===== config.mk =====
export PLATFORM = asap7
export DESIGN_NAME = debug_snap_tx
export DESIGN_NICKNAME = d
export VERILOG_FILES = /design/src/rtl/debug_snap_tx_pkg.sv /design/src/rtl/uart_tx_byte.sv /design/src/rtl/debug_snap_tx.sv
export SDC_FILE = /design/constraint.sdc
export NUM_CORES = 1
export LEC_CHECK = 0
export ABC_CLOCK_PERIOD_IN_PS = 1280
export BUFFER_PORTS_ARGS = -buffer_cell BUFx2_ASAP7_75t_R
export CORE_ASPECT_RATIO = 1.5
export CORE_MARGIN = 1.5
export CORE_UTILIZATION = 55
export CORNER = WC
export CTS_BUF_LIST = BUFx4_ASAP7_75t_R
export CTS_CLUSTER_SIZE = 20
export DETAILED_ROUTE_END_ITERATION = 6
export GPL_ROUTABILITY_DRIVEN = 0
export PLACE_DENSITY = 0.74
export SYNTH_ARGS = -nofsm -noshare
export SYNTH_HDL_FRONTEND = slang
export SYNTH_SLANG_ARGS = --single-unit
export TNS_END_PERCENT = 10

===== constraint.sdc =====
# times in ps, capacitances in fF
create_clock -name clk -period 1280 [get_ports clk]
set_clock_uncertainty 5 [all_clocks]
set_input_delay 64 -clock clk [delete_from_list [all_inputs] [get_ports clk]]
set_output_delay 64 -clock clk [all_outputs]
set_load 0.5 [all_outputs]

===== src/rtl/debug_snap_tx_pkg.sv =====
// debug_snap_tx_pkg: frame constants and serializer state encoding shared with the host-side decoder
// NUM_BYTES depends on DEBUG_TX_CHKSUM_EN.
package debug_snap_tx_pkg;
  localparam logic [7:0] SYNC_BYTE = 8'hA5;
  localparam int NUM_DATA = 7;
`ifdef DEBUG_TX_CHKSUM_EN
  localparam int NUM_BYTES = NUM_DATA + 2;
`else
  localparam int NUM_BYTES = NUM_DATA + 1;
`endif
  typedef enum logic [1:0] {IDLE = 2'd0, START = 2'd1, DATA = 2'd2, STOP = 2'd3} tx_state_t;
endpackage


===== src/rtl/uart_tx_byte.sv =====
// uart_tx_byte: 8N1 byte serializer; a load on the final stop-bit cycle chains the next byte with no gap
module uart_tx_byte
  import debug_snap_tx_pkg::*;
#(
  parameter int CLKS_PER_BIT = 434
) (
  input  logic       clk,
  input  logic       nreset,
  input  logic       load,
  input  logic [7:0] data,
  output logic       tx,
  output logic       busy,
  output logic       byte_done
);
  localparam logic [15:0] LAST = 16'(CLKS_PER_BIT - 1);
  tx_state_t state_q, state_d;
  logic [15:0] cnt_q, cnt_d;
  logic [2:0] bit_q, bit_d;
  logic [7:0] sh_q, sh_d;
  logic tx_q, tx_d, bit_end;
  assign bit_end = cnt_q == LAST;
  assign tx = tx_q;
  assign busy = state_q != IDLE;
  always_ff @(posedge clk or negedge nreset)
    if (!nreset) begin
      state_q <= IDLE;
      cnt_q <= '0;
      bit_q <= '0;
      sh_q <= '0;
      tx_q <= 1'b1;
    end else begin
      state_q <= state_d;
      cnt_q <= cnt_d;
      bit_q <= bit_d;
      sh_q <= sh_d;
      tx_q <= tx_d;
    end
  always_comb begin
    state_d = state_q;
    cnt_d = (state_q == IDLE || bit_end) ? '0 : cnt_q + 16'd1;
    bit_d = bit_q;
    sh_d = sh_q;
    tx_d = tx_q;
    byte_done = 1'b0;
    case (state_q)
      IDLE: if (load) begin
        state_d = START;
        sh_d = data;
        tx_d = 1'b0;
      end
      START: if (bit_end) begin
        state_d = DATA;
        bit_d = '0;
        tx_d = sh_q[0];
      end
      DATA: if (bit_end) begin
        sh_d = sh_q >> 1;
        bit_d = bit_q + 3'd1;
        state_d = (bit_q == 3'd7) ? STOP : DATA;
        tx_d = (bit_q == 3'd7) ? 1'b1 : sh_q[1];
      end
      STOP: if (bit_end) begin
        byte_done = 1'b1;
        state_d = load ? START : IDLE;
        sh_d = load ? data : sh_q;
        tx_d = !load;
      end
      default: state_d = IDLE;
    endcase
  end
endmodule


===== src/rtl/debug_snap_tx.sv =====
// debug_snap_tx: snapshots seven debug bytes on trigger and sends sync + bytes (+ XOR checksum when
// DEBUG_TX_CHKSUM_EN is defined) over a UART line.
module debug_snap_tx
  import debug_snap_tx_pkg::*;
#(
  parameter int CLKS_PER_BIT = 434
) (
  input  logic       clk,
  input  logic       nreset,
  input  logic       trigger,
  input  logic [7:0] debug_port1,
  input  logic [7:0] debug_port2,
  input  logic [7:0] debug_port3,
  input  logic [7:0] debug_port4,
  input  logic [7:0] debug_port5,
  input  logic [7:0] debug_port6,
  input  logic [7:0] debug_port7,
  output logic       tx,
  output logic       busy,
  output logic       done
);
  logic [NUM_DATA*8-1:0] snap_q;
  logic [3:0] idx_q;
  logic done_q, accept, byte_done, last, load;
  logic [7:0] next_byte;
  // done_q blocks a trigger in the done cycle even though busy is already low
  assign accept = trigger && !busy && !done_q;
  assign last = idx_q == 4'(NUM_BYTES - 1);
  assign load = accept || (byte_done && !last);
  assign done = done_q;
`ifdef DEBUG_TX_CHKSUM_EN
  logic [7:0] chk_q;
  assign next_byte = accept ? SYNC_BYTE : (idx_q == 4'(NUM_DATA)) ? chk_q : snap_q[7:0];
  always_ff @(posedge clk or negedge nreset)
    if (!nreset) chk_q <= '0;
    else if (accept) chk_q <= debug_port1 ^ debug_port2 ^ debug_port3 ^ debug_port4 ^
                              debug_port5 ^ debug_port6 ^ debug_port7;
`else
  assign next_byte = accept ? SYNC_BYTE : snap_q[7:0];
`endif
  // snapshot shifts down a byte per chained load so the next data byte is always in the low lane
  always_ff @(posedge clk or negedge nreset)
    if (!nreset) begin
      snap_q <= '0;
      idx_q <= '0;
      done_q <= 1'b0;
    end else begin
      done_q <= byte_done && last;
      if (accept) begin
        snap_q <= {debug_port7, debug_port6, debug_port5, debug_port4,
                   debug_port3, debug_port2, debug_port1};
        idx_q <= '0;
      end else if (byte_done && !last) begin
        snap_q <= snap_q >> 8;
        idx_q <= idx_q + 4'd1;
      end
    end
  uart_tx_byte #(.CLKS_PER_BIT(CLKS_PER_BIT)) u_ser (
    .clk(clk),
    .nreset(nreset),
    .load(load),
    .data(next_byte),
    .tx(tx),
    .busy(busy),
    .byte_done(byte_done)
  );
endmodule

; ---- Word level (Yosys, flattened, before mapping)
; Cells that the tools add are included.
[word_totals]
ram_bits = 0
n_memories = 0
latchBits = 0
regBits = 91
output_inout_bits = 3
elab_cells = 67
rom_bits = 0
[op_classes]
shifts = 0
div = 0
n_reduce_logical = 18
n_mul = 0
n_mux = 28
n_eq_ne = 10
order_cmp = 0
bitwise = 0
addsub = 3
[op_table]
columns = cell, n
row1 = two-way mux 56 bit, 2
row2 = two-way mux 8 bit, 4
row3 = one-hot mux 8 bit (3 select lines), 1
row4 = adder 16 x 1 -> 16 bit (second input constant), 1
row5 = == test 16 x 9 -> 1 bit (second input constant), 1
row6 = two-way mux 16 bit, 1
row7 = two-way mux 1 bit, 9
row8 = two-way mux 2 bit, 4
row9 = two-way mux 4 bit, 2
row10 = != test 2 x 1 -> 1 bit (second input constant), 4
row11 = one-hot mux 2 bit (4 select lines), 1
row12 = two-way mux 3 bit, 2
row13 = one-hot mux 3 bit (2 select lines), 1
row14 = AND reduction 3 bit, 2
row15 = nonzero test 2 bit, 3
row16 = adder 4 x 1 -> 4 bit (second input constant), 1
row17 = == test 2 bit (second input constant), 2
row18 = == test 4 x 3 -> 1 bit (second input constant), 1
row19 = logical AND 1 bit, 4
row20 = logical NOT 1 bit, 4
row21 = one-hot mux 1 bit (4 select lines), 1
row22 = AND reduction 4 bit, 1
row23 = adder 3 x 1 -> 3 bit (second input constant), 1
row24 = == test 3 bit (second input constant), 1
row25 = other kinds (4), 5

; ---- Longest topological paths before layout
; Gate-level depths: netlist of run 1.
[depth]
depth_word = 8
mapped_depth = 9

; ---- Modules after synthesis
; A second synthesis of run 1 with hierarchy kept.
[hier_totals]
hier_cells = 455
area_unflattened_um2 = 71.894
[by_module_without_submodules]
columns = mod, area_each_um2, n_inst, cells_per_inst, seq_area_each_um2
row1 = debug_snap_tx, 47.093, 1, 287, 23.124
row2 = uart_tx_byte, 24.801, 1, 168, 11.372

; ---- Worst setup path after synthesis of run 1
; OpenSTA, ideal clock, no wires.
[synth_timing]
path_type = register to register
from = reg u_ser.cnt_q[10]
to = reg snap_q[17]
arrival_ps = 443.2
path_slack_ps = 799.3
stages_incl_launch_ff = 9
n_path_buf = 3
setup_time_ps = 32.4
cell_sequence = DFFASRHQNx1 AND4x1 AND5x2 AND4x1 BUFx6f BUFx2 OR3x1 OA211x2 BUFx6f
[synth_via]
elab_chain_cells = 5
[synth_lines]
columns = item, line_no
row1 = from (decl), uart_tx_byte.sv:17  ; logic [15:0] cnt_q, cnt_d;
row2 = from (signal assigned), uart_tx_byte.sv:33  ; cnt_q <= cnt_d;
row3 = == test 16 x 9 -> 1 bit, uart_tx_byte.sv:21  ; assign bit_end = cnt_q == LAST;
row4 = two-way mux 1 bit, uart_tx_byte.sv:62  ; STOP: if (bit_end) begin
row5 = two-way mux 1 bit, uart_tx_byte.sv:45  ; case (state_q)
row6 = logical AND 1 bit, debug_snap_tx.sv:53  ; end else if (byte_done && !last) begin
row7 = nonzero test 2 bit (no source line), -
row8 = to (signal assigned), debug_snap_tx.sv:50  ; snap_q <= {debug_port7, debug_port6, debug_port5, debug_port4,
row9 = to (signal assigned), debug_snap_tx.sv:54  ; snap_q <= snap_q >> 8;
row10 = to (decl), debug_snap_tx.sv:22  ; logic [NUM_DATA*8-1:0] snap_q;
; No other way between the ends.
; A chain may end at the register's enable or synchronous reset.

; ---- Worst setup path after layout of run 1
[layout_timing]
from = reg u_ser.cnt_q[10]
to = reg snap_q[16]
; The elaborated chain is that of the path after synthesis.

==> results of run 1 <==
==> through the flow <==
stage / area [um2] / util [%]
global placement: 79.27 / 57.63
detailed placement: 79.27 / 57.63
finish: 84.04 / 61.10
floorplan: 80.35 / -
global route: 84.04 / 61.10
CTS: 81.71 / 59.40
==> cell usage in the layout (no fill, tap or decap), types with 3 or more instances in the layout <==
master / n
AND2x2: 10
AND3x1: 25
AND4x1: 7
AO21x1: 14
AOI21x1: 8
AOI221x1: 4
BUFx2: 108
BUFx4: 10
DFFASRHQNx1: 91
INVx1: 64
INVx4: 4
NAND2x1: 60
NOR2x1: 5
OA211x2: 50
OA21x2: 13
OA22x2: 4
OAI21x1: 12
OR2x2: 10
OR3x1: 60
TIEHIx1: 91
XOR2x2: 3
==> sequential cells by signal, summed over array words and instances (netlist names) <==
signal,flops
u_ser.state_q,2
u_ser.sh_q,8
snap_q,56
u_ser.bit_q,3
idx_q,4
done,1
u_ser.tx,1
u_ser.cnt_q,16
==> area by class of cell <==
cell class	instances	area [um2]	area share, %
tie cells	91	3.980	4.736
multi-input cells	298	30.02	35.72
well taps	106	3.091	3.678
repair buffers	110	8.092	9.629
flip-flops and latches	91	34.50	41.05
inverters	64	2.799	3.331
clock buffers	9	0.9185	1.093
clock inverters	7	0.6415	0.7634
==> path summary, 6_finish.rpt <==
check                                endpoint  slack [ps]  depth (start not counted)       startpoint
min in group clk                    snap_q[6]           5                          2   debug_port1[6]
worst max-delay path               snap_q[16]         581                          6  u_ser.cnt_q[10]
worst max register to register     snap_q[16]         581                          6  u_ser.cnt_q[10]
max in group asynchronous          snap_q[31]        1049                          2           nreset
worst min-delay path               snap_q[17]         0.8                          1           nreset
worst min register to register  u_ser.sh_q[2]          81                          1    u_ser.sh_q[2]
==> routing by layer <==
metal	GRT usage [%]	wire, um	share of wire [%]	up-vias
M7	0	0	0	-
M6	0	0	0	0
M5	2.384	44	3.2	0
M4	1.830	126	9.1	41
M3	16.14	736	53	322
M2	16.17	481	35	2803
M1	-	-	-	1924
==> logic make-up (layout without fill, tap and decap cells) <==
family / Yosys count / count (layout) / synth area share (%)
AND/OR/NAND/NOR: 184 / 184 / 21.71
buffers and inverters: 144 / 190 / 15.51
flip-flops: 91 / 91 / 45.14
XOR/XNOR: 5 / 5 / 1.049
other: 1 / 91 / 0.05724
AO/OA/AOI/OAI: 109 / 109 / 16.52
==> power breakdown <==
part	total (mW)	switching, mW	internal (mW)
combinational	0.0564	0.0210	0.0349
clock	0.0363	0.0239	0.0124
sequential	0.0975	0.0144	0.0829
==> what timing repair did <==
action,in CTS,in global routing
endpoints found under the hold margin,12,32
setup endpoints to repair,0,0
hold buffers,12,32
==> flow_summary.yaml, run 1 <==
clock_tree:
  htreeDepth: 3
  cts-resized-gates: 0
  clock_latency_ps: 97
  cts_setup_buffers: 0
  cts.sinks: 91
  clkTransAtPathRegs_ps: 45
  cts_tree: "built"
  ctsRootBufferMaster: "BUFx4"
  numCtsBuffers: 9
  ctsLongestPathBuffers: 2
synth:
  syn_inst: 534
  avgSynthCellArea_um2: 0.1431
  synth_cell_type_count: 31
  synthArstFlopShare_pct: 100.0
  synth_top_flop_cell: "DFFASRHQNx1"
  yosys.area.top_type: "DFFASRHQNx1"
  yosysMostFrequentCell: "DFFASRHQNx1"
  ys_seq_area_share_pct: 45.14
  synth_seq_cells: 91
  synthTopCellsByArea: "DFFASRHQNx1, OA211x2, NAND2x1"
  synthTopCellsByCount: "DFFASRHQNx1, INVx1, NAND2x1, OR3x1, OA211x2"
  ys.warnings.count: 1
  synth_area_um2: 76.41
  synth_top_area_share_pct: 45.14
worst_setup_path:
  slowest_delay_ps: 154
  critPathKind: "register to register"
  crit_buf_inv: 1
  critPathCaptureType: "register"
  crit_path_start_kind: "register"
  crit_family: "simple AND/OR/NAND/NOR gates"
  crit_fanout: 91
  timing.critical_path.required_ps: 1343
  crit_chain: "AND4x1 -> AND5x2 -> AND4x1 -> BUFx5 -> OR3x1 -> OA211x2"
  arrival_ps: 762
  slowest_stage: "BUFx5"
  cp_common_cell: "AND4x1"
die:
  die_x_um: 12.62
  die_area_um2: 220.1
  fp.coreArea_um2: 137.5
  row_count: 53
  initial_core_util_pct: 55.55
  fp.dieH_um: 17.44
  ios: 62
place:
  dp.cells: 716
  dp_hpwl_um: 960.2
  dp_slack_ps: 605.5
  port_buffers: 61
timing:
  hold_ws_ps: 0.7702
  setup_viol_count_final: 0
  fin_ws_ps: 581.0
  worst_pin_slew_ps: 274.5
  finalHoldViolations: 0
  max_slew_margin_pct: 14.20
  slew_violations: 0
  finalCritPeriodShare_pct: 54.61
  max_clock_freq_mhz: 1431
  fin_setup_tns_ps: 0
  rsz0062_at_grt: "no"
  period_needed_ps: 699.0
final_layout:
  final_cell_count_no_fill: 776
  fillers: 728
  area_growth_pct: 9.979
  antenna_cells: 0
  nets: 724
  drive_gt1_share_pct: 32.69
drt:
  drtPass1Iterations: 4
  routed_wl_mm: 1.389
  drc: 0
  drt_iter0_drc: 248
  final_antenna_net_count: 0
  vias: 5090
  viasPerCell: 6.559
  wl_per_cell_um: 1.790
pwr:
  peakVddDrop_uv: 725.5
  total_leakage_power_nw: 725.6
  power_mw: 0.1901
  p_per_area_mw_per_mm2: 2262
grt:
  grt_pass1_vias: 4597
  grt-ovfl-total: 0
  grt_max_degree: 92
  grt_pass1_wl_mm: 2.208
  grt_use_total_pct: 7.526
run:
  maxCapViolCount: 0
min_path:
  hp-class: "input pin to async pin"
outcome:
  outcome: "finished, final reports clean"
Note: power is estimated with default switching activity, not from simulation.
==> run 2: changes to the inputs <==
Settings changed: ABC_CLOCK_PERIOD_IN_PS 1280 to 580, PLACE_DENSITY 0.74 to 0.77.
Clock period 1280 ps to 580 ps, I/O delays scaled along.
==> run 2 against run 1 <==
Effect of this change:
- final cell count grew 10%
- sequential power grew 120%
- first-iteration DRC count fell by 5.2%
- hold slack improved by 5.0 ps
- highest routed layer unchanged
- global-route usage up 0.63 points
- critical endpoint is now idx_q[0]
- sequential share of layout area down 3.0 points
- core utilization increased by 4.8 points
- power up 120%
- critical path depth did not move
- largest cell class unchanged
- fmax up 34%
- register-to-register slack got worse by 520 ps
==> flow_summary.yaml, run 2 (same netlist as run 1, synthesis figures left out) <==
outcome:
  outcome: "finished, final reports clean"
clock_tree:
  ctsRootBufferMaster: "BUFx4"
  clock_latency_ps: 98
  cts_setup_buffers: 0
  cts.sinks: 91
  ctsLongestPathBuffers: 2
  numCtsBuffers: 9
  cts_tree: "built"
  htreeDepth: 3
  clkTransAtPathRegs_ps: 45
timing:
  finalCritPeriodShare_pct: 89.94
  setup_viol_count_final: 0
  fin_setup_tns_ps: 0
  finalHoldViolations: 0
  worst_pin_slew_ps: 181.6
  period_needed_ps: 521.7
  max_slew_margin_pct: 43.26
  slew_violations: 0
  max_clock_freq_mhz: 1917
  rsz0062_at_grt: "no"
min_path:
  hold_depth: 4
  hp-class: "input pin to register"
  holdPathEnd: "snap_q[49]"
  hold_start: "debug_port7[1]"
worst_setup_path:
  crit_path_start_kind: "register"
  timing.critical_path.required_ps: 644
  r2r_cells: 6
  critPathKind: "register to register"
  arrival_ps: 585
  critPathCaptureType: "register"
  r2r-start: "u_ser.cnt_q[10]"
  reg2reg_slack_ps: 58
  crit_fanout: 35
  reg2reg_to: "idx_q[0]"
grt:
  grt_pass1_vias: 5259
  grt_max_degree: 58
  grt_pass1_wl_mm: 2.420
  grt-ovfl-total: 0
  grt_use_total_pct: 8.154
drt:
  wl_m4_um: 137
  drc: 0
  wl_m2_um: 494
  drt_iter0_drc: 235
  wl_per_cell_um: 1.669
  routed_wl_mm: 1.430
  vias: 5416
  drtPass1Iterations: 4
  final_antenna_net_count: 0
  m3_length_um: 759
  viasPerCell: 6.320
pwr:
  total_leakage_power_nw: 821.6
  p_per_area_mw_per_mm2: 4688
  peakVddDrop_uv: 1930
die:
  die_area_um2: 220.1
  fp.coreArea_um2: 137.5
  fp.dieH_um: 17.44
  initial_core_util_pct: 55.55
  die_x_um: 12.62
  ios: 62
  row_count: 53
final_layout:
  final_cell_count_no_fill: 857
  nets: 805
  antenna_cells: 0
  area_growth_pct: 18.66
  final_cell_mix: "BUFx2, DFFASRHQNx1, TIEHIx1"
  drive_gt1_share_pct: 39.95
  final_area_um2: 90.67
  largest_registers: "snap_q: 56 flops, u_ser.cnt_q: 16 flops, u_ser.sh_q: 8 flops"
  final_common_cell: "BUFx2"
  largest_reg_flops: 56
  largest_register: "snap_q"
run:
  maxCapViolCount: 0
place:
  dp_hpwl_um: 954.2
  port_buffers: 61
  place_area_um2: 79.94
  dp.cells: 722
run 2: cell types whose count changed in the layout (fill, tap and decap cells not counted):
cell,previous run,this run
BUFx2,108,182
BUFx5,1,4
CKINVDCx5p33,0,2
INVx6,1,0
BUFx8,0,1
INVx4,4,1
INVx3,1,2
INVx2,0,1
BUFx3,0,2
BUFx6f,0,1
run 2: metal layers:
layer	vias up	part of all wire, %	track usage (%)
M1	2086	-	-
M2	2946	35	17.77
M3	346	53	17.40
M4	38	9.6	2.061
M5	0	2.7	2.347
M6	0	0	0
M7	-	0	0
run 2: worst max-delay path, cell delays in order (launching register included):
cell and delay [ps]:
DFFASRHQNx1 113, AND4x1 55, AND5x2 73, AND4x1 75, BUFx5 81, XNOR2x2 56, AND2x2 28
run 2: worst max-delay path by stage:
stage / from / endpoint / cells past startpoint
floorplan: u_ser.cnt_q[10] / snap_q[17] / 8
global placement: u_ser.cnt_q[10] / idx_q[0] / 6
detailed placement: u_ser.cnt_q[10] / idx_q[0] / 6
CTS: u_ser.cnt_q[10] / idx_q[0] / 6
global route: u_ser.cnt_q[10] / idx_q[0] / 6
finish: u_ser.cnt_q[10] / idx_q[0] / 6
run 2: per-stage QoR:
stage	setup WS (ps)	util (%)	total power [mW]	hold WS (ps)
after floorplan	99.31	-	0.3663	-18.84
after global routing	45.91	65.92	0.4405	0.05537
after detailed placement	68.64	58.12	0.3367	64.50
final	58.34	65.92	0.4251	5.798
after CTS	63.28	65.82	0.4251	3.304
after global placement	74.49	58.12	0.3339	64.38
run 2: power breakdown:
| group | switching [mW] | internal, mW | total, mW |
|---|---|---|---|
| combinational | 0.0487 | 0.0824 | 0.132 |
| clock | 0.0527 | 0.0272 | 0.0799 |
| sequential | 0.0304 | 0.183 | 0.213 |
| total | 0.132 | 0.292 | 0.425 |
run 2: what timing repair did:
action,in CTS,in global routing
hold endpoints to repair,113,2
hold buffers,117,2
endpoints found under the setup margin,0,0
run 2: cell type report:
type,count,area (um2)
tie cells,91,3.980
repair buffers,191,14.33
multi-input cells,298,30.02
fillers,678,46.87
clock inverters,7,1.035
clock buffers,9,0.9185
inverters,64,2.799
well taps,106,3.091
flip-flops and latches,91,34.50
==> run 3: changes to the inputs <==
Settings changed: ABC_AREA set to 1, ABC_CLOCK_PERIOD_IN_PS 580 to not set.
==> run 3 against run 2 <==
Effect of this change:
- via count down 0.59%
- clock power down 3.9%
- largest cell class is now multi-input combinational cells
- critical path type unchanged
- first-iteration DRC count down 31%
- final cell count up 2.5%
==> flow_summary.yaml, run 3 <==
final_layout:
  largest_reg_flops: 56
  final_cell_mix: "BUFx2, DFFASRHQNx1, TIEHIx1"
  largest_registers: "snap_q: 56 flops, u_ser.cnt_q: 16 flops, u_ser.sh_q: 8 flops"
  drive_gt1_share_pct: 37.21
  fillers: 681
  area_growth_pct: 25.21
  largest_register: "snap_q"
  final_common_cell: "BUFx2"
  nets: 828
  antenna_cells: 0
clock_tree:
  ctsLongestPathBuffers: 2
  htreeDepth: 3
  cts_setup_buffers: 0
  cts.sinks: 91
  numCtsBuffers: 9
  cts_tree: "built"
  clkTransAtPathRegs_ps: 44
  clock_latency_ps: 97
  ctsRootBufferMaster: "BUFx4"
die:
  die_x_um: 12.53
  fp.coreArea_um2: 133.4
  initial_core_util_pct: 56.12
  ios: 62
  fp.dieH_um: 17.29
  die_area_um2: 216.6
  row_count: 52
synth:
  ys.warnings.count: 1
  synthTopCellsByCount: "DFFASRHQNx1, INVx1, NAND2x1"
  synthTopCellsByArea: "DFFASRHQNx1, OAI22x1, NAND2x1"
  syn_inst: 524
  synth_top_flop_cell: "DFFASRHQNx1"
  synth_area_um2: 74.88
  yosysMostFrequentCell: "DFFASRHQNx1"
  synth_top_area_share_pct: 46.07
  synth_seq_cells: 91
  avgSynthCellArea_um2: 0.1429
  yosys.area.top_type: "DFFASRHQNx1"
  synth_cell_type_count: 35
  synthArstFlopShare_pct: 100.0
  ys_seq_area_share_pct: 46.07
grt:
  grt_pass1_vias: 5242
  grt_util_m4_pct: 2.764
  grt_max_degree: 50
  m2_usage_pct: 17.21
  grt_pass1_wl_mm: 2.375
  use_m3_pct: 18.01
  grt-ovfl-total: 0
  busiest_layer: "M3"
  grt_use_total_pct: 8.328
worst_setup_path:
  crit_family: "buffers and inverters"
  r2r-start: "u_ser.state_q[1]"
  r2r_cells: 7
  timing.critical_path.required_ps: 641
  slowest_stage: "DFFASRHQNx1"
  critPathKind: "register to register"
  crit_chain: "BUFx2 -> NOR2x1 -> INVx1 -> NOR3x1 -> AOI21x1 -> BUFx5 -> AO22x1"
  arrival_ps: 583
  crit_fanout: 40
  crit_buf_inv: 3
  slowest_delay_ps: 99
  reg2reg_slack_ps: 59
  crit_path_start_kind: "register"
  critPathCaptureType: "register"
  reg2reg_to: "snap_q[51]"
timing:
  fin_setup_tns_ps: 0
  period_needed_ps: 521.3
  rsz0062_at_grt: "no"
  max_slew_margin_pct: 50.49
  hold_ws_ps: 2.455
  worst_pin_slew_ps: 158.4
  finalCritPeriodShare_pct: 89.87
  slew_violations: 0
  setup_viol_count_final: 0
  max_clock_freq_mhz: 1918
  finalHoldViolations: 0
run:
  maxCapViolCount: 0
drt:
  drc: 0
  routed_wl_mm: 1.449
  viasPerCell: 6.132
  drt_iter0_drc: 161
  wl_per_cell_um: 1.650
  drtPass1Iterations: 3
  vias: 5384
  final_antenna_net_count: 0
pwr:
  pwr-share-seq_pct: 41.3
  total_leakage_power_nw: 903.8
  switching_share_pct: 35.68
  p_int_mw: 0.3298
  switching_power_mw: 0.1835
  peakVddDrop_uv: 2266
  clock_power_share_pct: 14.9
  pwr-share-comb_pct: 43.7
  p_per_area_mw_per_mm2: 5484
  power_mw: 0.5142
place:
  dp_hpwl_um: 969.5
  port_buffers: 61
min_path:
  hp-class: "input pin to register"
  holdPathEnd: "snap_q[11]"
  hold_start: "debug_port2[3]"
  hold_depth: 5
outcome:
  outcome: "finished, final reports clean"
run 3: power by group through the flow:
stage,registers (mW),clock network (mW),logic (mW)
after global routing,0.215,0.0819,0.237
after CTS,0.213,0.0772,0.222
final,0.213,0.0768,0.225
after global placement,0.216,0,0.211
after floorplan,0.213,0,0.192
after detailed placement,0.217,0,0.214
run 3: layout make-up:
class	count	area, um2	area share [%]
Clock inverter	7	0.5540	0.5909
Sequential cell	91	34.50	36.79
Inverter	75	3.368	3.592
Tie cell	91	3.980	4.245
Tap cell	104	3.033	3.234
Multi-Input combinational cell	328	34.54	36.84
Clock buffer	9	0.9185	0.9796
Timing Repair Buffer	173	12.87	13.73
run 3: cells by family (layout without fill, tap and decap cells):
logic type,Yosys count,count (layout),share of synthesized area [%]
compound gates,150,150,23.23
xor+xnor,2,2,0.4283
buf+inv,104,264,7.749
flops,91,91,46.07
other cells,1,91,0.05841
simple gates,176,176,22.47
run 3: worst reg2reg max path: stages, from the launching register on:
cell	delay, ps
DFFASRHQNx1	99
BUFx2	58
NOR2x1	49
INVx1	37
NOR3x1	47
AOI21x1	34
BUFx5	89
AO22x1	73
run 3: stage by stage:
stage | utilization, % | instance area [um2] | setup WS [ps] | std cells
floorplan | - | 78.82 | 110.6 | 614
global placement | 63.57 | 84.83 | 72.77 | 761
detailed placement | 63.57 | 84.83 | 65.74 | 761
CTS | 69.34 | 92.52 | 61.85 | 861
global route | 70.27 | 93.76 | 43.35 | 878
finish | 70.27 | 93.76 | 58.73 | 878
run 3: what timing repair did:
item | CTS | global route
hold endpoints to repair | 106 | 17
setup endpoints to repair | 0 | 0
hold buffers | 84 | 17
run 3: layer usage:
layer | share of wire, % | vias up | wire length (um)
M5 | 3.0 | 0 | 44
M2 | 34 | 2955 | 494
M4 | 8.1 | 39 | 117
M1 | - | 2106 | -
M6 | 0 | 0 | 0
M7 | 0 | - | 0
M3 | 55 | 284 | 792
run 3: worst max path at each step:
stage / from / endpoint / slack [ps] / cells after the start
3_5_place_dp: u_ser.cnt_q[10] / u_ser.cnt_q[12] / 66 / 8
4_1_cts: u_ser.cnt_q[10] / u_ser.cnt_q[12] / 62 / 8
5_1_grt: u_ser.cnt_q[13] / snap_q[8] / 43 / 9
6_report: u_ser.state_q[1] / snap_q[51] / 59 / 7
3_3_place_gp: u_ser.cnt_q[0] / u_ser.cnt_q[14] / 73 / 9
2_1_floorplan: u_ser.cnt_q[13] / snap_q[14] / 111 / 10
